[src/rtl/oled_pkg.sv]
// Shared types and constants for the SSD1306 command/pixel byte sequencer.
package oled_pkg;

    typedef enum logic [1:0] {
        PWR,
        IDLE,
        XFER,
        GAP
    } state_t;

    localparam logic [7:0] CTRL_CMD  = 8'h00;
    localparam logic [7:0] CTRL_DATA = 8'h40;
    localparam int         INIT_LEN  = 31;

    localparam int BCNT_W = 11;
    localparam int WAIT_W = 16;

endpackage

[src/rtl/oled_init_rom.sv]
// SSD1306 128x64 power-on command list, indexed by position after the control byte.
module oled_init_rom
    import oled_pkg::*;
(
    input  logic [4:0] index,
    output logic [7:0] data
);

    always_comb begin
        data = 8'h00;
        case (index)
            5'd0:  data = 8'hAE;
            5'd1:  data = 8'hD5;
            5'd2:  data = 8'h80;
            5'd3:  data = 8'hA8;
            5'd4:  data = 8'h3F;
            5'd5:  data = 8'hD3;
            5'd6:  data = 8'h00;
            5'd7:  data = 8'h40;
            5'd8:  data = 8'h8D;
            5'd9:  data = 8'h14;
            5'd10: data = 8'h20;
            5'd11: data = 8'h00;
            5'd12: data = 8'hA1;
            5'd13: data = 8'hC8;
            5'd14: data = 8'hDA;
            5'd15: data = 8'h12;
            5'd16: data = 8'h81;
            5'd17: data = 8'hCF;
            5'd18: data = 8'hD9;
            5'd19: data = 8'hF1;
            5'd20: data = 8'hDB;
            5'd21: data = 8'h40;
            5'd22: data = 8'hA4;
            5'd23: data = 8'hA6;
            5'd24: data = 8'h21;
            5'd25: data = 8'h00;
            5'd26: data = 8'h7F;
            5'd27: data = 8'h22;
            5'd28: data = 8'h00;
            5'd29: data = 8'h07;
            5'd30: data = 8'hAF;
            default: data = 8'h00;
        endcase
    end

endmodule

[src/rtl/oled_cmd_seq.sv]
// Feeds the i2c master one byte per next/ack handshake: the init list once after
// power-up, then one full frame of upstream pixel bytes per start_frame request.
module oled_cmd_seq
    import oled_pkg::*;
#(
    parameter logic [7:0] I2C_ADDR   = 8'h78,
    parameter int         PWR_WAIT   = 16,
    parameter int         GAP_CYCLES = 8,
    parameter int         FB_BYTES   = 1024
) (
    input  logic       clock,
    input  logic       reset,
    input  logic       next,
    output logic       enable,
    output logic [7:0] command,
    output logic       ack,
    input  logic       start_frame,
    input  logic [7:0] pix_data,
    input  logic       pix_valid,
    output logic       pix_ready,
    output logic       init_done,
    output logic       frame_done,
    output logic       busy
);

    localparam logic [WAIT_W-1:0] PWR_LAST = WAIT_W'(PWR_WAIT - 1);
    localparam logic [WAIT_W-1:0] GAP_LAST = WAIT_W'(GAP_CYCLES - 1);
    localparam logic [BCNT_W-1:0] FB_LEN   = BCNT_W'(FB_BYTES);
    localparam logic [BCNT_W-1:0] ROM_LEN  = BCNT_W'(INIT_LEN);

    state_t              state_reg, state_next;
    logic [WAIT_W-1:0]   cnt_reg, cnt_next;
    logic [BCNT_W-1:0]   byte_cnt_reg, byte_cnt_next;
    logic                ctrl_sent_reg, ctrl_sent_next;
    logic                hs_pending_reg, hs_pending_next;
    logic                enable_reg, enable_next;
    logic [7:0]          command_reg, command_next;
    logic                ack_reg, ack_next;
    logic                init_done_reg, init_done_next;
    logic                frame_done_reg, frame_done_next;

    logic                is_frame;
    logic                more_bytes;
    logic                pix_byte;
    logic                pix_load;
    logic [BCNT_W-1:0]   xfer_len;
    logic [7:0]          rom_byte;

    oled_init_rom u_rom (
        .index (byte_cnt_reg[4:0]),
        .data  (rom_byte)
    );

    // Init only ever runs before init_done is set, so the flag also selects the byte source.
    assign is_frame   = init_done_reg;
    assign xfer_len   = is_frame ? FB_LEN : ROM_LEN;
    assign more_bytes = !ctrl_sent_reg || (byte_cnt_reg < xfer_len);
    assign pix_byte   = is_frame && ctrl_sent_reg;

    always_ff @(posedge clock) begin
        if (reset) begin
            state_reg      <= PWR;
            cnt_reg        <= '0;
            byte_cnt_reg   <= '0;
            ctrl_sent_reg  <= 1'b0;
            hs_pending_reg <= 1'b0;
            enable_reg     <= 1'b0;
            command_reg    <= I2C_ADDR;
            ack_reg        <= 1'b0;
            init_done_reg  <= 1'b0;
            frame_done_reg <= 1'b0;
        end else begin
            state_reg      <= state_next;
            cnt_reg        <= cnt_next;
            byte_cnt_reg   <= byte_cnt_next;
            ctrl_sent_reg  <= ctrl_sent_next;
            hs_pending_reg <= hs_pending_next;
            enable_reg     <= enable_next;
            command_reg    <= command_next;
            ack_reg        <= ack_next;
            init_done_reg  <= init_done_next;
            frame_done_reg <= frame_done_next;
        end
    end

    always_comb begin
        state_next      = state_reg;
        cnt_next        = cnt_reg;
        byte_cnt_next   = byte_cnt_reg;
        ctrl_sent_next  = ctrl_sent_reg;
        hs_pending_next = hs_pending_reg;
        enable_next     = enable_reg;
        command_next    = command_reg;
        ack_next        = ack_reg;
        init_done_next  = init_done_reg;
        frame_done_next = 1'b0;
        pix_load        = 1'b0;

        case (state_reg)
            PWR: begin
                if (cnt_reg == PWR_LAST) begin
                    state_next      = XFER;
                    enable_next     = 1'b1;
                    command_next    = I2C_ADDR;
                    byte_cnt_next   = '0;
                    ctrl_sent_next  = 1'b0;
                    hs_pending_next = 1'b0;
                    ack_next        = 1'b0;
                    cnt_next        = '0;
                end else begin
                    cnt_next = cnt_reg + 1'b1;
                end
            end

            IDLE: begin
                if (start_frame && init_done_reg) begin
                    state_next      = XFER;
                    enable_next     = 1'b1;
                    command_next    = I2C_ADDR;
                    byte_cnt_next   = '0;
                    ctrl_sent_next  = 1'b0;
                    hs_pending_next = 1'b0;
                    ack_next        = 1'b0;
                    cnt_next        = '0;
                end
            end

            XFER: begin
                // The inter-transaction gap is timed from the edge that drops enable.
                if (!enable_reg) begin
                    cnt_next = cnt_reg + 1'b1;
                end
                if (next && !hs_pending_reg) begin
                    if (!more_bytes) begin
                        enable_next     = 1'b0;
                        hs_pending_next = 1'b1;
                        cnt_next        = '0;
                    end else if (!pix_byte || pix_valid) begin
                        ack_next        = 1'b1;
                        hs_pending_next = 1'b1;
                        if (!ctrl_sent_reg) begin
                            command_next   = is_frame ? CTRL_DATA : CTRL_CMD;
                            ctrl_sent_next = 1'b1;
                        end else begin
                            command_next  = pix_byte ? pix_data : rom_byte;
                            byte_cnt_next = byte_cnt_reg + 1'b1;
                            pix_load      = pix_byte;
                        end
                    end
                end else if (!next && hs_pending_reg) begin
                    ack_next        = 1'b0;
                    hs_pending_next = 1'b0;
                    if (!enable_reg) begin
                        state_next = GAP;
                    end
                end
            end

            GAP: begin
                if (cnt_reg >= GAP_LAST) begin
                    state_next = IDLE;
                    if (init_done_reg) begin
                        frame_done_next = 1'b1;
                    end else begin
                        init_done_next = 1'b1;
                    end
                end else begin
                    cnt_next = cnt_reg + 1'b1;
                end
            end

            default: state_next = PWR;
        endcase
    end

    assign enable     = enable_reg;
    assign command    = command_reg;
    assign ack        = ack_reg;
    assign init_done  = init_done_reg;
    assign frame_done = frame_done_reg;
    assign busy       = (state_reg != IDLE);
    assign pix_ready  = pix_load && !reset;

endmodule
[config.mk]
export PLATFORM = ihp-sg13g2
export DESIGN_NAME = oled_cmd_seq
export DESIGN_NICKNAME = d
export VERILOG_FILES = /design/src/rtl/oled_pkg.sv /design/src/rtl/oled_init_rom.sv /design/src/rtl/oled_cmd_seq.sv
export SDC_FILE = /design/constraint.sdc
export NUM_CORES = 1
export LEC_CHECK = 0
export BUFFER_PORTS_ARGS = -buffer_cell sg13g2_buf_4
export CORE_MARGIN = 20
export CORE_UTILIZATION = 35
export CTS_BUF_LIST = sg13g2_buf_8
export DETAILED_ROUTE_END_ITERATION = 7
export SKIP_LAST_GASP = 1
export SYNTH_ARGS = -nofsm -noshare
export SYNTH_HDL_FRONTEND = slang
export SYNTH_SLANG_ARGS = --single-unit
[constraint.sdc]
create_clock -name clock -period 2.2 [get_ports clock]
set_input_delay 0.22 -clock clock [delete_from_list [all_inputs] [get_ports clock]]
set_output_delay 0.22 -clock clock [all_outputs]
set_load 0.005 [all_outputs]
## After elaboration in Yosys (flattened, before gate mapping)

Memory sizes are Yosys's and may differ from the RTL's. A register that Yosys moved wholly into a read port is not among the register bits.
Cells that the tools add are included.

| storage, ports and cells | value |
|---|---|
| word-level logic and storage cells | 117 |
| memories kept | 1 |
| bits of input ports | 13 |
| bits in read-only memories | 256 |
| output and inout bits | 14 |
| register bits | 43 |

| operators by class | value |
|---|---|
| bitwise gates (word level) | 2 |
| add/sub/neg operators | 2 |
| eq/ne operators | 21 |
| reductions and logical operators | 23 |
| order comparisons | 2 |
| multiplexer cells | 56 |

Memory list:

| memory | depth | bits a word | rd ports | clocked after memory_dff | write ports | line | source |
|---|---|---|---|---|---|---|---|
| (name not given) | 32 | 8 | 1 | 1 | 0 | oled_init_rom.sv:11 | `case (index)` |

Operator list:

| kind | number |
|---|---|
| 2-to-1 mux 16 bit | 6 |
| 2-to-1 mux 11 bit | 7 |
| case mux 16 bit (4 select lines) | 1 |
| 2-to-1 mux 8 bit | 7 |
| case mux 11 bit (3 select lines) | 1 |
| != test 2 bit, second input constant | 12 |
| case mux 8 bit (3 select lines) | 1 |
| 2-to-1 mux 1 bit | 19 |
| AND reduction 6 bit | 3 |
| adder 16 x 1 -> 16 bit, second input constant | 1 |
| == test 16 x 4 -> 1 bit, second input constant | 1 |
| >= comparator 16 x 3 -> 1 bit, second input constant | 1 |
| 2-to-1 mux 2 bit | 6 |
| case mux 1 bit (3 select lines) | 4 |
| adder 11 x 1 -> 11 bit, second input constant | 1 |
| < comparator 11 bit | 1 |
| 2-to-1 mux 5 bit | 2 |
| AND reduction 5 bit | 2 |
| != test 3 bit, second input constant | 3 |
| case mux 2 bit (4 select lines) | 1 |
| 2-to-1 mux 7 bit | 1 |
| AND reduction 7 bit | 1 |
| logical AND 1 bit | 5 |
| logical NOT 1 bit | 5 |
| 10 further kinds | 14 |

## Logic depth before layout (Yosys ltp)

Gate-level depths: netlist of the first run.

| depth | value |
|---|---|
| word-level depth | 9 |
| depth in mapped cells | 15 |
| depth with buffers taken out | 11 |

## By module

A second synthesis of the first run with hierarchy kept.

| second synthesis, totals | value |
|---|---|
| cell total of the unflattened synthesis | 433 |
| area, all modules | 5990.9 um2 |

Modules (own cells, without submodules):

| module | sequential area each (um2) | times used | area an instance (um2) | cells an instance |
|---|---|---|---|---|
| oled_cmd_seq | 2106.5 | 1 | 5067.5 | 348 |
| oled_init_rom | 0.0 | 1 | 923.4 | 85 |

## Worst setup path after synthesis of the first run

No wires, ideal clock.

| timing path | value |
|---|---|
| kind | register to register |
| start point | register cnt_reg[2] |
| end point | register u_rom.data[1] (netlist name) |
| arrival | 1629 ps |
| period minus slack after synthesis | 1755 ps |
| cell stages (with the launch flop) | 12 |
| setup slack | 445 ps |
| data required time | 2073 ps |
| library setup time | 127 ps |
| path buffers | 2 |
| path through | dfrbpq_1 -> and4_2 -> nand4_1 -> a21oi_2 -> o21ai_1 -> buf_4 -> a221oi_1 -> buf_8 -> nand2_2 -> mux2_1 -> mux2_1 -> o21ai_1 |

| on the way | value |
|---|---|
| cells in the longest elaborated chain, start to end | 5 |

Ends and longest elaborated chain:

| item | line | source |
|---|---|---|
| start, declared | oled_cmd_seq.sv:32 | `logic [WAIT_W-1:0] cnt_reg, cnt_next;` |
| start signal, assigned | oled_cmd_seq.sv:74 | `cnt_reg <= cnt_next;` |
| == test 16 x 4 -> 1 bit | oled_cmd_seq.sv:101 | `if (cnt_reg == PWR_LAST) begin` |
| != test 2 bit (no line) | n/a |  |
| AND reduction 7 bit (no line) | n/a |  |
| 2-to-1 mux 5 bit (no line) (2 in series) | n/a |  |

No other way between the ends.
A chain may end at the register's enable or synchronous reset.

## Final worst setup path of the first run

| timing path | value |
|---|---|
| start point | register cnt_reg[2] |
| end point | register u_rom.data[5] (netlist name) |

| on the way | value |
|---|---|
| cells in the longest elaborated chain, start to end | 5 |

Ends and longest elaborated chain:

| item | line |
|---|---|
| == test 16 x 4 -> 1 bit | oled_cmd_seq.sv:101 |
| != test 2 bit (no line) | n/a |
| AND reduction 7 bit (no line) | n/a |
| 2-to-1 mux 5 bit (no line) (2 in series) | n/a |

No other way between the ends.

==> results of run 1 <==
## per-stage QoR
stage	total power, uW	hold WS, ps	setup WS [ps]	cell area [um2]	util
after floorplan	1270	282	445	6470	-
after global placement	1290	300	146	6780	0.401
after detailed placement	1290	302	132	6780	0.401
after CTS	1850	248	111	7020	0.416
after global routing	1890	253	9.92	7040	0.416
final	1830	258	199	7040	0.416
## worst min-delay path, cell delays in order
cell,delay (ps)
buf_4,70
nand2_1,30
a221oi_1,70
## power groups by stage
stage	Sequential, uW	Clock, uW	Combinational (uW)
after CTS	1240	564	44.5
after global routing	1240	597	51.5
after floorplan	1250	0	24.0
final	1240	543	45.9
after detailed placement	1250	0	44.5
after global placement	1250	0	44.4
## layer usage
layer   global-route usage  up-vias  part of all wire
Metal1                   -     1690                 -
Metal2               0.139     1460              0.52
Metal3              0.0931       84              0.44
Metal4            0.000623        4             0.035
Metal5                   0        -            0.0021
## kinds of logic (layout without fill, tap and decap cells)
group / count (synthesis) / in the layout
AOI/OAI and AO/OA: 107 / 107
xor gates and xnor gates: 8 / 8
buffers and inverters: 55 / 96
DFF: 51 / 51
muxes: 3 / 3
other: 1 / 51
and+or+nand+nor: 208 / 208
## worst paths after layout
check | from | to | slack (ps)
min reg2reg | command[7]$_SDFFE_PP0P_ | command[7]$_SDFFE_PP0P_ | 310
max | cnt_reg[2]$_SDFFE_PP0P_ | u_rom.data[5]$_DFF_P_ | 200
min | next | hs_pending_reg$_SDFFE_PP0P_ | 260
max reg2reg | cnt_reg[2]$_SDFFE_PP0P_ | u_rom.data[5]$_DFF_P_ | 200
## final cells by class
class / count / area, um2 / area share
clock inverter: 5 / 27.2 / 0.00387
multi-input combinational: 326 / 3160 / 0.449
timing repair buffer: 62 / 651 / 0.0925
tie: 51 / 370 / 0.0526
clock buffer: 9 / 212 / 0.0302
inverter: 20 / 116 / 0.0165
sequential: 51 / 2500 / 0.355
## cells in the mapped netlist (all sizes together)
cell type,instances,share of area
nand2b,10,0.015
xnor2,5,0.012
nand4,12,0.021
mux2,3,0.0092
inv,20,0.019
nand3,28,0.042
a22oi,9,0.016
and2,16,0.024
nor4,10,0.023
tiehi,1,0.0012
or2,11,0.016
nor2b,12,0.018
or3,3,0.0062
nor2,38,0.045
a221oi,11,0.026
o21ai,38,0.056
and3,2,0.0042
dfrbpq,51,0.41
and4,5,0.012
nand3b,6,0.012
a21oi,43,0.066
xor2,3,0.0071
buf,35,0.053
nor3,18,0.028
nand2,36,0.043
or4,1,0.0024
a21o,6,0.012
==> summary.txt, run 1 <==
Status
  – Status: finished, final reports clean

STA
  – FMAX: 500 MHz
  – Final Cycle Share: 0.909
  – Slew headroom: 0.879
  – Min Tclk post-route: 2000 ps
  – RSZ-0062 raised after global routing: no
  – Measured slew at the worst slew-check pin: 303 ps
  – Final Max Slew Viols: 0
  – Clk_skew: 3.17 ps
  – Final Setup Violations: 0
  – Max-fanout violation count: 0
  – Setup_tns: 0 ps
  – Final Hold Viols: 0

Global route
  – Initial antenna violation count: 0
  – Pin count of the biggest net entering global routing: 9
  – Global-route wire length before repair: 19400 um
  – Vias in the first global route: 3230
  – Tot GR Track Use: 0.0569
  – Total gr overflow: 0

CTS
  – Worst-case clock buffer depth: 2
  – Worst-path clk slew: 30 ps
  – Post-cts resize count: 0
  – CTS root buffer: buf_8
  – Post-CTS Hold Buffers: 0
  – H-tree depth: 3
  – # clock sinks: 51
  – Post-CTS Setup Inserts: 0
  – TritonCTS Buffers: 9
  – Skew-Pair Late Insertion Delay: 180 ps
  – CTS tree: done

Worst hold path
  – Min-Delay Path Class: in2reg
  – Hold depth: 3

Power
  – Sw Pwr: 266 uW
  – Clock power share: 0.297
  – Leakage: 0.639 uW
  – Sw frac: 0.146
  – Logic pwr share: 0.025
  – Maximum VDD drop: 0.00311 V
  – Int Power: 1560 uW
  – Cell Pwr Density: 259 nW/um2
  – Flop pwr share: 0.678

Worst setup path
  – Element type at the critical path end: register
  – CP startpoint kind: register
  – Worst path arrival time: 2050 ps
  – CP Max Fanout: 8
  – Critical path, cell by cell: and4_2 -> nand4_1 -> buf_4 -> a21o_1 -> a221oi_1 -> or2_1 -> inv_2 -> buf_1 -> a21oi_1 -> a221oi_1 -> a21oi_1
  – Setup CP Type: reg2reg
  – Slowest stage delay, CP: 290 ps
  – Worst path depth: 11
  – Slowest stage cell, crit path: a221oi_1
  – Worst path bufs/invs: 3
  – Worst Reg2Reg Path Length in Cells: 11
  – Family with the most delay on the worst path: compound AO/OA/AOI/OAI gates
  – Worst EP required: 2250 ps

Drt
  – Post-Route WL: 12100 um
  – Metal3 WL: 5310 um
  – Drt wl/cell: 23.1 um
  – Metal4 routed wirelength: 418 um
  – Post-route DRC violation count: 0
  – Number of vias per cell: 6.18
  – Via Count: 3238
  – Initial drt markers: 159
  – Detailed Routing Iterations Pass 1: 4
  – Final ANT Viol Nets: 0
  – Metal2 wire length: 6330 um

Logic synthesis
  – Yosys reg bits: 51
  – Gate Count Post-Synth: 433
  – XOR/XNOR Fraction of Synth Area: 0.0190
  – Compound-Gate Fraction of Synth Area: 0.177
  – Synth Warn #: 1
  – Post-synth cell types: 38
  – Avg Cell Area, Syn: 14.1 um2
  – Seq/Total Area, Yosys: 0.409
  – Post-synthesis mux area share: 0.00921
  – Cell Area, Synth: 6110 um2
  – Largest family of logic cells by synthesized area: simple AND/OR/NAND/NOR gates
  – Simple-Gate Fraction of Synth Area: 0.313

Die
  – Top Ports: 27
  – Starting Density: 0.361
  – Placement Rows: 34
  – Core Area: 16900 um2
  – Die width: 172 um
  – Die footprint: 29600 um2
  – Die H: 172 um
  – TAP cells: 0

Layout
  – Most frequent cells in the layout: dfrbpq_1, tiehi, a21oi_1, nor2_1, o21ai_1
  – Antenna Cells: 0
  – Share of post-route cells with drive strength above 1: 0.0954
  – Area growth, synth to finish: 15.2%
  – Fillcell total: 1079
  – Largest register FFs: 16
  – Final Instance Count excl. Fillers: 524
  – Layout Nets: 534

Placement
  – Placed Cells: 509
  – IO Port Bufs: 26
  – HPWL after DPL: 9610 um
  – Routability congestion estimate: 0.492

Run
  – Max cap viols: 0
Power figures use the tool's default switching activity.
==> run 2, diff against run 1 <==
--- a/config.mk
+++ b/config.mk
@@ -5,11 +5,13 @@
 export SDC_FILE = /design/constraint.sdc
 export NUM_CORES = 1
 export LEC_CHECK = 0
+export ABC_CLOCK_PERIOD_IN_PS = 2400
 export BUFFER_PORTS_ARGS = -buffer_cell sg13g2_buf_4
 export CORE_MARGIN = 20
-export CORE_UTILIZATION = 35
+export CORE_UTILIZATION = 60
 export CTS_BUF_LIST = sg13g2_buf_8
 export DETAILED_ROUTE_END_ITERATION = 7
+export PLACE_DENSITY = 0.81
 export SKIP_LAST_GASP = 1
 export SYNTH_ARGS = -nofsm -noshare
 export SYNTH_HDL_FRONTEND = slang
==> constraint.sdc (replaced) <==
create_clock -name clock -period 2.4 [get_ports clock]
set_input_delay 0.24 -clock clock [delete_from_list [all_inputs] [get_ports clock]]
set_output_delay 0.24 -clock clock [all_outputs]
set_load 0.005 [all_outputs]
==> run 2 against run 1 <==
Total power fell by 8.4%. Via count rose by 2.3%. Highest routed layer is now Metal4. Routed wire length fell by 4.0%. Die area fell by 33%. Critical path depth fell by 1. Sequential cell count did not move. Register-to-register slack improved by 50 ps. Worst hold slack improved by 29 ps.
==> summary.txt, run 2 (synthesis gave the netlist of run 1 again) <==
Status
  – Status: finished, final reports clean

Placement
  – Routability congestion estimate: 0.504
  – Placed cell area: 6740 um2
  – HPWL after DPL: 9160 um
  – IO Port Bufs: 26

STA
  – Final Hold Viols: 0
  – Setup_tns: 0 ps
  – Final Cycle Share: 0.897
  – Max-fanout violation count: 0
  – Final Setup Violations: 0
  – Slew headroom: 0.835
  – RSZ-0062 raised after global routing: no
  – Measured slew at the worst slew-check pin: 414 ps
  – Clk_skew: 6.45 ps
  – Final Max Slew Viols: 0
  – Min Tclk post-route: 2150 ps
  – Hold slack final: 287 ps
  – FMAX: 465 MHz

Drt
  – Number of vias per cell: 6.41
  – Initial drt markers: 291
  – Metal2 wire length: 5410 um
  – Metal3 WL: 5550 um
  – Via Count: 3312
  – Metal4 routed wirelength: 641 um
  – Drt wl/cell: 22.4 um
  – Detailed Routing Iterations Pass 1: 4
  – Post-route DRC violation count: 0
  – Post-Route WL: 11600 um
  – Final ANT Viol Nets: 0

Die
  – Starting Density: 0.644
  – TAP cells: 0
  – Placement Rows: 25
  – Top Ports: 27
  – Die H: 141 um
  – Die width: 141 um
  – Core Area: 9480 um2
  – Die footprint: 19900 um2

Global route
  – Pin count of the biggest net entering global routing: 9
  – Initial antenna violation count: 0
  – Gr busiest metal: Metal2
  – Tot GR Track Use: 0.0840
  – Total gr overflow: 0
  – Global-route wire length before repair: 19400 um
  – Metal3 GRT Util: 0.137
  – Metal4 GRT Util: 0.00166
  – Vias in the first global route: 3264
  – Metal2 global-route usage: 0.206

Power
  – Leakage: 0.193 uW
  – Maximum VDD drop: 0.00481 V
  – Cell Pwr Density: 240 nW/um2

Worst hold path
  – Hold depth: 3
  – Min-Delay Path Class: in2reg

CTS
  – CTS root buffer: buf_8
  – TritonCTS Buffers: 9
  – Worst-path clk slew: 30 ps
  – Post-cts resize count: 0
  – Skew-Pair Late Insertion Delay: 180 ps
  – CTS tree: done
  – Post-CTS Setup Inserts: 0
  – Worst-case clock buffer depth: 2
  – # clock sinks: 51
  – Post-CTS Hold Buffers: 0
  – H-tree depth: 3

Layout
  – Share of post-route cells with drive strength above 1: 0.0890
  – Fillcell total: 442
  – Largest register FFs: 16
  – Finished Cell Area: 6970 um2
  – Layout Nets: 527
  – Most frequent cells in the layout: dfrbpq_1, tiehi, a21oi_1, nor2_1, o21ai_1
  – Area growth, synth to finish: 14.2%
  – Antenna Cells: 0

Worst setup path
  – Setup CP Type: reg2reg
  – Worst path arrival time: 2200 ps
  – Element type at the critical path end: register
  – CP Max Fanout: 7
  – Worst Reg2Reg Path Length in Cells: 10
  – Worst EP required: 2450 ps
  – CP startpoint kind: register

Run
  – Max cap viols: 0
## run 2: cell count changes in the layout (fill, tap and decap cells not counted), sizes merged
cell	previous run	this run
buf	71	64
## run 2: worst paths after layout
path	startpoint	endpoint	slack (ps)
setup / recovery	cnt_reg[2]$_SDFFE_PP0P_	u_rom.data[2]$_DFF_P_	250
hold / removal	next	hs_pending_reg$_SDFFE_PP0P_	290
setup reg to reg	cnt_reg[2]$_SDFFE_PP0P_	u_rom.data[2]$_DFF_P_	250
hold reg to reg	ack$_SDFFE_PP0P_	ack$_SDFFE_PP0P_	310
## run 2: worst max-delay path, cell delays in order, from the launching register on
cell      delay [ps]
dfrbpq_1         210
and4_2           220
nand4_1          260
a21o_1           250
a221oi_1         400
or2_1            230
inv_2             90
buf_1            110
nor2_1            90
or4_1            100
nand3_1           60
## run 2: power by group
group | switching [uW] | internal (uW)
clock network | 214 | 282
logic | 26.7 | 14.8
registers | 2.39 | 1130
## run 2: layer usage
metal / part of all wire / vias up
Metal5: 0 / -
Metal4: 0.055 / 0
Metal3: 0.48 / 124
Metal2: 0.47 / 1512
Metal1: - / 1676
## run 2: cell type report
class / count / area (um2) / area share
Inverter: 20 / 116 / 0.0166
Timing Repair Buffer: 55 / 588 / 0.0843
Clock inverter: 5 / 27.2 / 0.00390
Multi-Input combinational cell: 326 / 3160 / 0.453
Sequential cell: 51 / 2500 / 0.358
Tie cell: 51 / 370 / 0.0531
Clock buffer: 9 / 212 / 0.0304
## run 2: per-stage QoR
| step | power, uW | instances | utilization | setup slack, ps |
|---|---|---|---|---|
| after global placement | 1180 | 503 | 0.710 | 325 |
| after floorplan | 1170 | 483 | - | 645 |
| after detailed placement | 1180 | 503 | 0.710 | 241 |
| after CTS | 1680 | 517 | 0.736 | 293 |
| final | 1670 | 517 | 0.736 | 248 |
| after global routing | 1720 | 517 | 0.736 | 40.1 |
